===== src/rtl/spi_leds_pkg.sv =====
// Shared types and constants for the LED/button SPI master.
package spi_leds_pkg;

    localparam int unsigned SPI_LEDS_BITS = 8;
    localparam logic [3:0]  SPI_LEDS_SIG  = 4'hA;
    localparam int unsigned CNT_W         = 8;

    typedef enum logic [2:0] {
        ST_IDLE = 3'd0,
        ST_LOW  = 3'd1,
        ST_HIGH = 3'd2,
        ST_HOLD = 3'd3,
        ST_DONE = 3'd4,
        ST_GAP  = 3'd5
    } state_e;

endpackage


===== src/rtl/spi_leds_clk_div.sv =====
// SCK half-period timer: one-cycle tick every CLK_DIV cycles while enabled,
// restarting from zero whenever the enable rises.
module spi_leds_clk_div
    import spi_leds_pkg::*;
#(
    parameter int unsigned CLK_DIV = 4
) (
    input  logic clk_i,
    input  logic rst_n_i,
    input  logic en_i,
    output logic tick_c_o
);

    logic [CNT_W-1:0] cnt_q, cnt_d;

    always_comb begin
        tick_c_o = en_i && (cnt_q == CNT_W'(CLK_DIV - 1));
        cnt_d    = '0;
        if (en_i && !tick_c_o) begin
            cnt_d = cnt_q + CNT_W'(1);
        end
    end

    always_ff @(posedge clk_i or negedge rst_n_i) begin
        if (!rst_n_i) begin
            cnt_q <= '0;
        end else begin
            cnt_q <= cnt_d;
        end
    end

endmodule


===== src/rtl/spi_leds_master.sv =====
// SPI mode-0 master for the LED/button slave: one 8-bit full-duplex transfer per start.
// Define SPI_LEDS_MASTER_SIG_CHECK_EN to add sig_err_o (returned signature nibble check).
module spi_leds_master
    import spi_leds_pkg::*;
#(
    parameter int unsigned CLK_DIV = 4,
    parameter int unsigned GAP     = 4
) (
    input  logic                     clk_i,
    input  logic                     rst_n_i,
    input  logic                     start_i,
    input  logic [SPI_LEDS_BITS-1:0] tx_data_i,
    output logic                     busy_o,
    output logic                     done_o,
    output logic [SPI_LEDS_BITS-1:0] rx_data_o,
`ifdef SPI_LEDS_MASTER_SIG_CHECK_EN
    output logic                     sig_err_o,
`endif
    output logic                     spi_sck_o,
    output logic                     spi_mosi_o,
    input  logic                     spi_miso_i,
    output logic                     spi_cs_o
);

    localparam int unsigned BIT_W = $clog2(SPI_LEDS_BITS);
    localparam int unsigned GAP_W = (GAP > 1) ? $clog2(GAP) : 1;

    state_e                   state_q, state_d;
    logic [SPI_LEDS_BITS-1:0] tx_q, tx_d;
    logic [SPI_LEDS_BITS-1:0] rx_sh_q, rx_sh_d;
    logic [SPI_LEDS_BITS-1:0] rx_q, rx_d;
    logic [BIT_W-1:0]         bit_q, bit_d;
    logic [GAP_W-1:0]         gap_q, gap_d;
    logic                     cs_q, cs_d;
    logic                     sck_q, sck_d;
    logic                     busy_q, busy_d;
    logic                     done_q, done_d;
    logic                     div_en;
    logic                     tick;
`ifdef SPI_LEDS_MASTER_SIG_CHECK_EN
    logic                     sig_q, sig_d;
`endif

    assign div_en = (state_q == ST_LOW) || (state_q == ST_HIGH) || (state_q == ST_HOLD);

    spi_leds_clk_div #(
        .CLK_DIV (CLK_DIV)
    ) u_clk_div (
        .clk_i    (clk_i),
        .rst_n_i  (rst_n_i),
        .en_i     (div_en),
        .tick_c_o (tick)
    );

    // Next state; output registers are derived from the next state so they align with it.
    always_comb begin
        state_d = state_q;
        tx_d    = tx_q;
        rx_sh_d = rx_sh_q;
        rx_d    = rx_q;
        bit_d   = bit_q;
        gap_d   = gap_q;
`ifdef SPI_LEDS_MASTER_SIG_CHECK_EN
        sig_d   = sig_q;
`endif
        case (state_q)
            ST_IDLE: begin
                if (start_i) begin
                    tx_d    = tx_data_i;
                    bit_d   = '0;
                    state_d = ST_LOW;
                end
            end
            ST_LOW: begin
                if (tick) begin
                    rx_sh_d = {rx_sh_q[SPI_LEDS_BITS-2:0], spi_miso_i};
                    state_d = ST_HIGH;
                end
            end
            ST_HIGH: begin
                if (tick) begin
                    bit_d = bit_q + BIT_W'(1);
                    if (bit_q == BIT_W'(SPI_LEDS_BITS - 1)) begin
                        state_d = ST_HOLD;
                    end else begin
                        tx_d    = {tx_q[SPI_LEDS_BITS-2:0], 1'b0};
                        state_d = ST_LOW;
                    end
                end
            end
            ST_HOLD: begin
                if (tick) begin
                    rx_d    = rx_sh_q;
                    tx_d    = '0;
                    gap_d   = '0;
`ifdef SPI_LEDS_MASTER_SIG_CHECK_EN
                    sig_d   = (rx_sh_q[SPI_LEDS_BITS-1 -: 4] != SPI_LEDS_SIG);
`endif
                    state_d = ST_DONE;
                end
            end
            ST_DONE: begin
                state_d = ST_GAP;
            end
            ST_GAP: begin
                if (gap_q == GAP_W'(GAP - 1)) begin
                    state_d = ST_IDLE;
                end else begin
                    gap_d = gap_q + GAP_W'(1);
                end
            end
            default: begin
                state_d = ST_IDLE;
            end
        endcase

        cs_d   = !((state_d == ST_LOW) || (state_d == ST_HIGH) || (state_d == ST_HOLD));
        sck_d  = (state_d == ST_HIGH);
        busy_d = (state_d != ST_IDLE);
        done_d = (state_d == ST_DONE);
    end

    always_ff @(posedge clk_i or negedge rst_n_i) begin
        if (!rst_n_i) begin
            state_q <= ST_IDLE;
            tx_q    <= '0;
            rx_sh_q <= '0;
            rx_q    <= '0;
            bit_q   <= '0;
            gap_q   <= '0;
            cs_q    <= 1'b1;
            sck_q   <= 1'b0;
            busy_q  <= 1'b0;
            done_q  <= 1'b0;
        end else begin
            state_q <= state_d;
            tx_q    <= tx_d;
            rx_sh_q <= rx_sh_d;
            rx_q    <= rx_d;
            bit_q   <= bit_d;
            gap_q   <= gap_d;
            cs_q    <= cs_d;
            sck_q   <= sck_d;
            busy_q  <= busy_d;
            done_q  <= done_d;
        end
    end

`ifdef SPI_LEDS_MASTER_SIG_CHECK_EN
    always_ff @(posedge clk_i or negedge rst_n_i) begin
        if (!rst_n_i) begin
            sig_q <= 1'b0;
        end else begin
            sig_q <= sig_d;
        end
    end

    assign sig_err_o = sig_q;
`endif

    // MOSI comes straight from the shift register MSB, which is itself a flop.
    assign spi_mosi_o = tx_q[SPI_LEDS_BITS-1];
    assign spi_sck_o  = sck_q;
    assign spi_cs_o   = cs_q;
    assign busy_o     = busy_q;
    assign done_o     = done_q;
    assign rx_data_o  = rx_q;

endmodule


===== config.mk =====
export PLATFORM = asap7
export DESIGN_NAME = spi_leds_master
export DESIGN_NICKNAME = d
export VERILOG_FILES = /design/src/rtl/spi_leds_pkg.sv /design/src/rtl/spi_leds_clk_div.sv /design/src/rtl/spi_leds_master.sv
export SDC_FILE = /design/constraint.sdc
export NUM_CORES = 1
export LEC_CHECK = 0
export ABC_CLOCK_PERIOD_IN_PS = 380
export BUFFER_PORTS_ARGS = -buffer_cell BUFx2_ASAP7_75t_R
export CORE_MARGIN = 1
export CORE_UTILIZATION = 30
export CORNER = WC
export CTS_CLUSTER_SIZE = 24
export DETAILED_ROUTE_END_ITERATION = 7
export MAX_ROUTING_LAYER = M5
export PLACE_DENSITY = 0.58
export SYNTH_ARGS = -nofsm -noshare
export SYNTH_HDL_FRONTEND = slang
export SYNTH_SLANG_ARGS = --single-unit

===== constraint.sdc =====
# times in ps, capacitances in fF
create_clock -name clk_i -period 380 [get_ports clk_i]
set_input_delay 38 -clock clk_i [delete_from_list [all_inputs] [get_ports clk_i]]
set_output_delay 38 -clock clk_i [all_outputs]
set_load 5 [all_outputs]

==> flow_summary_export.csv, run 1 <==
group,metric,value,unit
critical_path,worst-r2r-setup-slack,-21,ps
yosys,proportion_of_register_bits_with_asynchronous_set_or_reset_after_synthesis,100,%
cells_and_area,area_growth,35.9,%
clock_network,cts_inserted_buffers,5,
worst_hold_path,min_path_type,"input port to async pin",
yosys,synthFlopType,"DFFASRHQNx1_ASAP7_75t_R",
clock_network,tritoncts,"built",
critical_path,required,440,ps
global_routing,grt_overflow,0,
yosys,yosys.area.top_type_share,52.0,%
global_routing,combined_global_route_utilization_of_all_metal_layers,5.94,%
timing,worstMarginPinSlew,138,ps
die,chipHeight,12.3,um
clock_network,max_clock_buf_depth,2,
cells_and_area,n_fill_cell,521,
yosys,ys.warnings.count,1,
critical_path,critPathMaxStageDelay,106,ps
yosys,synthMostInstantiatedCell,"DFFASRHQNx1_ASAP7_75t_R",
power_and_ir_drop,power_per_cell_area,2990,mW/mm^2
clock_network,cts.reportedPaths.clkPinSlew,69,ps
route,detail_route.first_pass.iterations,3,
run_status,failed_checks,"setup timing",
critical_path,setup.worst_path.start_class,"flop",
cells_and_area,final_layout_size_suffix_gt1_share,43.6,%
die,initial_core_utilization,30.3,%
route,drtAntennaViolNets,0,
critical_path,timing.setup.critical_path_class,"flop to flop",
route,drtIter0Drc,36,
yosys,synth_cell_type_count,27,
place,place.port_buffers,24,
global_routing,grt_pass1_vias,2028,
route,wire_per_inst,1.35,um
timing,worst_clock_skew,10.0,ps
power_and_ir_drop,total_leakage_power,0.553,uW
run,max_cap_violations,0,
clock_network,cts_num_sinks,44,
yosys,synth_area_leader_cell,"DFFASRHQNx1_ASAP7_75t_R",
clock_network,clkLatencyLatePin,86,ps
timing,max_freq,2500,MHz
cells_and_area,final_nets,353,
yosys,syn-instance-count,216,
cells_and_area,antennaDiodeCount,0,
yosys,post_synthesis_instance_area,32.1,um^2
timing,timing.final.max_slew_violations,0,
run_status,status,"finished, violations left",
yosys,synthTopCellsByCount,"44 x DFFASRHQNx1_ASAP7_75t_R, 28 x INVx1_ASAP7_75t_R, 26 x NAND2x1_ASAP7_75t_R, 21 x AND3x1_ASAP7_75t_R",
cells_and_area,final_design_area_no_fill,43.6,um^2
die,die_area,152,um^2
critical_path,timing.critical_path.slowest_stage_cell,"DFFASRHQNx1_ASAP7_75t_R",
place,post_dp_cell_area,40.1,um^2
route,overall_via_count_from_detail_route,2218,
die,die_w,12.3,um
global_routing,grt_util_m4,1.40,%
critical_path,worst_setup_path_end_kind,"flop",
route,routed_via_density,5.31,
route,wirelength,564,um
global_routing,grt.m2_usage,10.2,%
critical_path,crit_buf_inv,2,
clock_network,root_buffer_cell,"BUFx2_ASAP7_75t_R",
critical_path,timing.critical_path.fanout_max,4,
global_routing,pin_count_of_the_biggest_net_entering_global_routing,24,
yosys,yosys_register_bits,44,
global_routing,top_usage_layer,"M2",
timing,fin_ws,-20.5,ps
power_and_ir_drop,peak_supply_drop,0.00136,V
cells_and_area,final_core_util,41.2,%
place,gp_congestion,0.611,
yosys,synth_top_cells_by_area,"DFFASRHQNx1_ASAP7_75t_R 52%, NAND2x1_ASAP7_75t_R 7.1%, AND3x1_ASAP7_75t_R 5.7%",
timing,final.period_utilization,105,%
timing,timing.final.hold_violations,0,
timing,slew_headroom,56.7,%
die,core_area,106,um^2
yosys,seq_area_frac_synth,52.0,%
critical_path,timing.critical_path.arrival,460,ps
die,num_io_pins,25,
yosys,avgSynthCellArea,0.149,um^2
clock_network,htree_levels,2,
timing,final-setup-viol-count,21,
route,drc_errors,0,
global_routing,global_route_wire_length_before_repair,905,um
critical_path,cp_cell_sequence,"AND4x2 -> BUFx3 -> AND5x2 -> BUFx6f -> AND2x4 -> OR3x1 -> AND2x2",
die,fp-row-count,38,
timing,finalCriticalPeriod,401,ps
timing,unrepaired_setup_endpoints_after_global_routing,"yes",
global_routing,groute.layer.m3.usage,9.12,%
critical_path,cpLargestDelayFamily,"simple AND/OR/NAND/NOR gates",
place,dp_hpwl,400,um
[final cells by class]
type	count	area (um^2)	area share, %
tap	76	2.22	5.08
clock inverter	3	0.277	0.635
multi-input combinational	135	14.2	32.6
tie	44	1.92	4.41
timing repair buffer	83	6.69	15.3
clock buffer	5	0.365	0.836
inverter	28	1.25	2.88
sequential	44	16.7	38.2
[cells by family after synthesis]
group	after synthesis	share of synthesized area, %
simple gates	89	26.2
compound gates	43	13.6
buf+inv	37	7.13
other cells	1	0.136
xor+xnor	2	1.00
flops	44	52.0
[routing by layer]
layer	share of wire (%)	routed length, um	up-vias
M6	0	0	0
M1	-	-	910
M4	5.1	29	21
M5	3.4	19	0
M7	0	0	-
M2	41	232	1226
M3	50	283	61
[power by group]
| group | leakage [uW] | switching (uW) | total [uW] | internal, uW |
|---|---|---|---|---|
| Clock | 0.00931 | 37.6 | 52.1 | 14.5 |
| Sequential | 0.0923 | 0.863 | 68.2 | 67.3 |
| Combinational | 0.452 | 5.85 | 10.2 | 3.91 |
[cells in the final DEF (no fill, tap or decap), drive strengths merged, types with 3 or more instances in the layout]
cell type	synthesis	final
NAND2	26	26
INV	28	31
NOR2	4	4
AND2	17	17
AND4	3	4
OR3	7	7
OR4	4	4
DFFASRHQN	44	44
AOI21	8	8
OA21	17	17
OR2	4	4
AO21	14	14
BUF	9	88
TIEHI	1	44
OAI21	3	3
AND3	21	21
[flip-flops by register name (all words and copies together) (netlist names)]
register and flops:
bit_q 3, busy_o 1, done_o 1, gap_q 2, rx_data_o 8, rx_sh_q 8, spi_cs_o 1, spi_sck_o 1
state_q 3, tx_q 8, u_clk_div.cnt_q 8
[per-stage QoR]
step / setup TNS [ps] / instances / hold slack, ps / power, uW / setup slack, ps
after floorplan: -238 / 259 / -4.84 / 74.5 / -26.6
after global placement: -10.6 / 387 / 74.6 / 78.6 / -3.90
after detailed placement: -15.7 / 387 / 74.5 / 78.7 / -7.26
after CTS: -156 / 409 / 0.198 / 132 / -17.7
after global routing: -458 / 418 / 15.0 / 136 / -30.4
final: -159 / 418 / 19.0 / 131 / -20.5
[path summary, 6_finish.rpt]
| path | from | endpoint | cells after the start |
|---|---|---|---|
| worst max-delay path | u_clk_div.cnt_q[7] | bit_q[1] | 7 |
| worst min-delay path | rst_n_i | spi_cs_o | 5 |
| worst max register to register | u_clk_div.cnt_q[7] | bit_q[1] | 7 |
| worst min register to register | rx_sh_q[7] | rx_sh_q[7] | 1 |
| max in group asynchronous | rst_n_i | tx_q[3] | 5 |
| min in group clk_i | spi_miso_i | rx_sh_q[0] | 4 |
[worst register-to-register path, stage delays in order, from the launching register on]
cell and delay [ps]:
DFFASRHQNx1_ASAP7_75t_R 106, AND4x2_ASAP7_75t_R 68, BUFx3_ASAP7_75t_R 32, AND5x2_ASAP7_75t_R 61, BUFx6f_ASAP7_75t_R 33, AND2x4_ASAP7_75t_R 27, OR3x1_ASAP7_75t_R 21, AND2x2_ASAP7_75t_R 28
[what timing repair did]
item                       4_1_cts  5_1_grt
gates resized for setup         10       14
hold endpoints to repair        25        5
hold buffers                    10        5
setup buffers                    4        2
pin swaps                        3       12
cloned                           0        2
setup endpoints to repair       28       26
Power figures use the tool's default switching activity.
==> run 2, diff against run 1 <==
- CELL_PAD_IN_SITES_DETAIL_PLACEMENT: not set -> 0
- CELL_PAD_IN_SITES_GLOBAL_PLACEMENT: not set -> 2
- PLACE_DENSITY: 0.58 -> 0.74
==> run 2 against run 1 <==
Effect of this change: the flow still finishes with violations (setup timing); sequential cell count unchanged; global-route usage is 0.62 points higher; core utilization fell by 0.41 points; register-to-register slack better by 9 ps; worst hold slack worse by 4.7 ps; clock skew up 0.49 ps; design area decreased by 1.0%; non-clock buffer count down 1; critical endpoint is now bit_q[2]; largest cell class unchanged; largest power group unchanged.
==> flow_summary_export.csv, run 2 (same netlist as run 1, synthesis figures left out) <==
group,metric,value,unit
global_routing,pin_count_of_the_biggest_net_entering_global_routing,17,
die,fp-row-count,38,
cells_and_area,final_nets,351,
power_and_ir_drop,peak_supply_drop,0.00142,V
critical_path,timing.critical_path.arrival,452,ps
critical_path,timing.rr.start,"u_clk_div.cnt_q[7]",
timing,fin_ws,-11.4,ps
clock_network,max_clock_buf_depth,2,
route,wire_per_inst,1.40,um
global_routing,combined_global_route_utilization_of_all_metal_layers,6.56,%
critical_path,worst-r2r-setup-slack,-11,ps
timing,finalCriticalPeriod,391,ps
power_and_ir_drop,total_power,131,uW
worst_hold_path,hold-path-endpoint,"state_q[0]",
route,drtIter0Drc,39,
clock_network,tritoncts,"built",
timing,final-setup-viol-count,13,
place,place.port_buffers,24,
critical_path,crit_buf_inv,2,
clock_network,clkLatencyLatePin,87,ps
route,wirelength,583,um
cells_and_area,layout.cells.most_common_list,"70 x BUFx2_ASAP7_75t_R, 44 x DFFASRHQNx1_ASAP7_75t_R, 44 x TIEHIx1_ASAP7_75t_R",
cells_and_area,antennaDiodeCount,0,
critical_path,worst_setup_path_end_kind,"flop",
critical_path,timing.critical_path.slowest_stage_cell,"DFFASRHQNx1_ASAP7_75t_R",
route,detail_route.first_pass.iterations,3,
timing,max_freq,2550,MHz
route,routed_via_density,5.42,
critical_path,crit-reg2reg-capture,"bit_q[2]",
route,m3_length,288,um
run_status,failed_checks,"setup timing",
worst_hold_path,min-delay-start,"start_i",
critical_path,cp_cell_sequence,"AND4x2 -> BUFx6f -> NAND3x2 -> BUFx3 -> OR4x1 -> NAND2x1 -> OA21x2",
critical_path,r2r_cells,7,
global_routing,grt_pass1_vias,2190,
critical_path,required,441,ps
timing,timing.final.hold_violations,0,
critical_path,setup.worst_path.start_class,"flop",
clock_network,htree_levels,2,
global_routing,grt_overflow,0,
route,drtAntennaViolNets,0,
run,max_cap_violations,0,
clock_network,cts_inserted_buffers,5,
place,dp_hpwl,423,um
cells_and_area,area_growth,34.5,%
power_and_ir_drop,total_leakage_power,0.547,uW
clock_network,cts_num_sinks,44,
critical_path,cpLargestDelayFamily,"simple AND/OR/NAND/NOR gates",
place,post-place-ws,-6.74,ps
die,die_area,152,um^2
critical_path,timing.critical_path.fanout_max,5,
clock_network,root_buffer_cell,"BUFx2_ASAP7_75t_R",
timing,worstMarginPinSlew,105,ps
die,initial_core_utilization,30.3,%
cells_and_area,final_layout_size_suffix_gt1_share,41.8,%
route,detailroute.wirelength.m4,28,um
clock_network,cts.reportedPaths.clkPinSlew,67,ps
die,chipHeight,12.3,um
power_and_ir_drop,power_per_cell_area,3030,mW/mm^2
timing,final.setup.tns,-77.7,ps
timing,final.period_utilization,103,%
die,num_io_pins,25,
timing,unrepaired_setup_endpoints_after_global_routing,"yes",
route,overall_via_count_from_detail_route,2253,
place,gp_congestion,0.530,
cells_and_area,final_common_cell,"BUFx2_ASAP7_75t_R",
route,wl_m2,241,um
die,die_w,12.3,um
worst_hold_path,worst_hold_path.num_cells,4,
run_status,status,"finished, violations left",
timing,timing.final.max_slew_violations,0,
global_routing,global_route_wire_length_before_repair,986,um
critical_path,critPathMaxStageDelay,104,ps
timing,slew_headroom,67.3,%
route,drc_errors,0,
timing,worst_clock_skew,10.5,ps
critical_path,timing.setup.critical_path_class,"flop to flop",
worst_hold_path,min_path_type,"input port to flop",
die,core_area,106,um^2
[run 2: cell count changes in the layout (fill, tap and decap cells not counted), moves of 2 or more]
cell and change:
BUFx2_ASAP7_75t_R -2, NAND2x2_ASAP7_75t_R -5, NAND2x1_ASAP7_75t_R +5, INVx4_ASAP7_75t_R -2
[run 2: layout make-up]
cell class / instances / area, um^2
sequential: 44 / 16.7
clock buffer: 5 / 0.365
timing repair buffer: 82 / 6.66
fill: 557 / 62.7
tie: 44 / 1.92
clock inverter: 3 / 0.277
tap: 76 / 2.22
multi-input combinational: 134 / 13.8
inverter: 28 / 1.24
[run 2: power by group]
part,switching (uW),leakage [uW],total (uW),internal [uW]
combinational,5.86,0.445,10.0,3.73
sequential,0.826,0.0923,68.2,67.3
clock,38.0,0.00931,52.6,14.7
[run 2: through the flow]
step           instances  util (%)  hold slack, ps  cell area (um^2)
2_1_floorplan        259         -           -4.84              34.3
3_3_place_gp         389      38.2            59.8              40.4
3_5_place_dp         389      38.2            59.2              40.4
4_1_cts              409      39.9           0.416              42.2
5_1_grt              416      40.8            8.50              43.2
6_report             416      40.8            14.3              43.2
[run 2: per-layer routing]
| metal | global-route usage [%] | share of wire (%) |
|---|---|---|
| M6 | - | 0 |
| M2 | 11.1 | 41 |
| M5 | 1.89 | 4.1 |
| M3 | 9.95 | 49 |
| M4 | 1.72 | 4.8 |
| M7 | - | 0 |
[run 2: worst max-delay path by stage]
stage / start / cells after the start / to
3_3_place_gp: u_clk_div.cnt_q[2] / 6 / u_clk_div.cnt_q[7]
5_1_grt: u_clk_div.cnt_q[7] / 7 / bit_q[2]
3_5_place_dp: u_clk_div.cnt_q[2] / 6 / u_clk_div.cnt_q[7]
6_report: u_clk_div.cnt_q[7] / 7 / bit_q[2]
4_1_cts: u_clk_div.cnt_q[7] / 5 / busy_o
2_1_floorplan: u_clk_div.cnt_q[2] / 7 / spi_cs_o
[run 2: what timing repair did]
| action | CTS | global route |
|---|---|---|
| pin swaps | 5 | 6 |
| gates cloned | 1 | 0 |
| endpoints found under the hold margin | 18 | 4 |
| resized for setup | 8 | 8 |
| setup buffers | 2 | 3 |
| hold buffers | 9 | 4 |
| endpoints found under the setup margin | 22 | 34 |
[run 2: tightest hold or removal path: cells and delay by family]
kind | cells | cell delay (ps)
buffers and inverters | 1 | 25
and+or+nand+nor | 3 | 69
==> run 3, diff against run 2 <==
- MAX_ROUTING_LAYER: M5 -> not set
==> run 3 against run 2 <==
Effect of this change: the flow still finishes with violations (setup timing); largest power group unchanged; final cell count down 0.48%; design area about the same; sequential power about the same; clock-buffer cell count up 1; sequential share of layout area about the same; core utilization about the same; worst hold slack worse by 8.6 ps; register-to-register slack better by 3 ps; clock power up 7.2%; first-iteration DRC count down 18%; non-clock buffer count down 2; highest routed layer unchanged.
==> flow_summary_export.csv, run 3 (same netlist as run 1, synthesis figures left out) <==
group,metric,value,unit
global_routing,pin_count_of_the_biggest_net_entering_global_routing,17,
critical_path,timing.critical_path.arrival,454,ps
power_and_ir_drop,power_per_cell_area,3100,mW/mm^2
timing,final.hold.worst_slack,5.75,ps
cells_and_area,final_layout_size_suffix_gt1_share,42.0,%
die,num_io_pins,25,
route,wirelength,565,um
critical_path,timing.critical_path.fanout_max,2,
clock_network,cts_num_sinks,44,
cells_and_area,final_common_cell,"BUFx2_ASAP7_75t_R",
place,gp_congestion,0.536,
critical_path,cp_cell_sequence,"BUFx3 -> OR4x1 -> OR2x2 -> OR3x1 -> XOR2x2 -> AND2x2",
cells_and_area,antennaDiodeCount,0,
cells_and_area,final_nets,349,
route,drtIter0Drc,32,
timing,slew_headroom,66.9,%
worst_hold_path,min_path_type,"input port to flop",
place,dp_hpwl,417,um
route,routed_via_density,5.40,
die,chipHeight,12.3,um
cells_and_area,n_fill_cell,561,
critical_path,critPathMaxStageDelay,105,ps
timing,final-setup-viol-count,5,
clock_network,max_clock_buf_depth,2,
run_status,status,"finished, violations left",
critical_path,timing.setup.critical_path_class,"flop to flop",
critical_path,timing.critical_path.slowest_stage_cell,"DFFASRHQNx1_ASAP7_75t_R",
global_routing,grt_pass1_vias,2084,
critical_path,worst_setup_path_end_kind,"flop",
route,detail_route.first_pass.iterations,2,
clock_network,tritoncts,"built",
clock_network,cts_inserted_buffers,5,
die,die_w,12.3,um
route,wire_per_inst,1.36,um
power_and_ir_drop,total_leakage_power,0.546,uW
clock_network,root_buffer_cell,"BUFx2_ASAP7_75t_R",
route,overall_via_count_from_detail_route,2236,
power_and_ir_drop,peak_supply_drop,0.00117,V
run,max_cap_violations,0,
die,fp-row-count,38,
power_and_ir_drop,p_seq_share,50.9,%
timing,finalCriticalPeriod,389,ps
timing,fin_ws,-8.68,ps
place,place.port_buffers,24,
cells_and_area,area_growth,34.4,%
route,drc_errors,0,
global_routing,global_route_wire_length_before_repair,929,um
place,post-place-ws,-7.79,ps
power_and_ir_drop,clkPwrFrac,42.2,%
power_and_ir_drop,p_int,91.7,uW
timing,unrepaired_setup_endpoints_after_global_routing,"yes",
timing,max_freq,2570,MHz
global_routing,combined_global_route_utilization_of_all_metal_layers,4.73,%
critical_path,setup.worst_path.start_class,"flop",
timing,worstMarginPinSlew,106,ps
clock_network,clkLatencyLatePin,83,ps
clock_network,cts.reportedPaths.clkPinSlew,63,ps
clock_network,htree_levels,2,
global_routing,grt_overflow,0,
die,core_area,106,um^2
die,die_area,152,um^2
route,drtAntennaViolNets,0,
timing,final.period_utilization,102,%
power_and_ir_drop,p_comb_share,6.9,%
critical_path,required,445,ps
run_status,failed_checks,"setup timing",
power_and_ir_drop,netSwitchingPower,41.6,uW
die,initial_core_utilization,30.3,%
cells_and_area,layout.cells.most_common_list,"68 x BUFx2_ASAP7_75t_R, 44 x DFFASRHQNx1_ASAP7_75t_R, 44 x TIEHIx1_ASAP7_75t_R",
timing,worst_clock_skew,9.34,ps
timing,timing.final.max_slew_violations,0,
power_and_ir_drop,power.share.switching,31.1,%
timing,timing.final.hold_violations,0,
run 3: per-stage QoR:
step	TNS, ps	power (uW)	instance area (um^2)	cells	util, %
floorplan	-238	74.5	34.3	259	-
global placement	-22.7	78.7	40.3	390	38.1
detailed placement	-29.6	78.8	40.3	390	38.1
CTS	-9.55	136	42.2	407	39.9
global route	-164	139	43.1	414	40.8
finish	-23.5	134	43.1	414	40.8
run 3: cell type report:
class | instances | area [um^2] | area share, %
Clock buffer | 6 | 0.569 | 1.32
Tie cell | 44 | 1.92 | 4.46
Inverter | 28 | 1.24 | 2.87
Multi-Input combinational cell | 134 | 13.9 | 32.1
Sequential cell | 44 | 16.7 | 38.7
Tap cell | 76 | 2.22 | 5.14
Clock inverter | 2 | 0.160 | 0.372
Timing Repair Buffer | 80 | 6.49 | 15.0
run 3: metal layers:
layer  vias up  part of all wire (%)  GRT usage [%]  wire [um]
M2        1254                    42           10.4        237
M4          22                   4.4           1.27         25
M5           0                   3.5           1.64         20
M1         899                     -              -          -
M6           0                     0              0          0
M7           -                     0              0          0
M3          61                    50           9.75        282
run 3: path summary, 6_finish.rpt:
kind | cells after the start | startpoint | slack [ps] | endpoint
setup / recovery | 6 | u_clk_div.cnt_q[2] | -9 | u_clk_div.cnt_q[7]
hold / removal | 3 | tx_data_i[4] | 6 | tx_q[4]
setup reg to reg | 6 | u_clk_div.cnt_q[2] | -9 | u_clk_div.cnt_q[7]
hold reg to reg | 1 | rx_sh_q[7] | 85 | rx_sh_q[7]
max in group asynchronous | 4 | rst_n_i | 285 | spi_cs_o
min in group asynchronous | 4 | rst_n_i | 20 | tx_q[4]
run 3: power groups by stage:
stage	logic, uW	clock network, uW	registers, uW
after global routing	10.0	61.1	68.3
final	9.25	56.4	68.2
after global placement	8.23	0	70.5
after detailed placement	8.27	0	70.5
after floorplan	4.05	0	70.4
after CTS	9.04	58.3	68.2
run 3: critical path, delay by kind of cell, from the launching register on:
kind | cells | cell delay [ps]
flops | 1 | 105
buf+inv | 1 | 37
simple gates | 4 | 178
xor+xnor | 1 | 51
run 3: what timing repair did:
| item | CTS | global route |
|---|---|---|
| endpoints found under the setup margin | 18 | 27 |
| setup buffers | 3 | 5 |
| hold buffers | 5 | 2 |
| endpoints found under the hold margin | 15 | 2 |
| cloned | 1 | 0 |
| pin swaps | 2 | 8 |
| resized for setup | 11 | 10 |
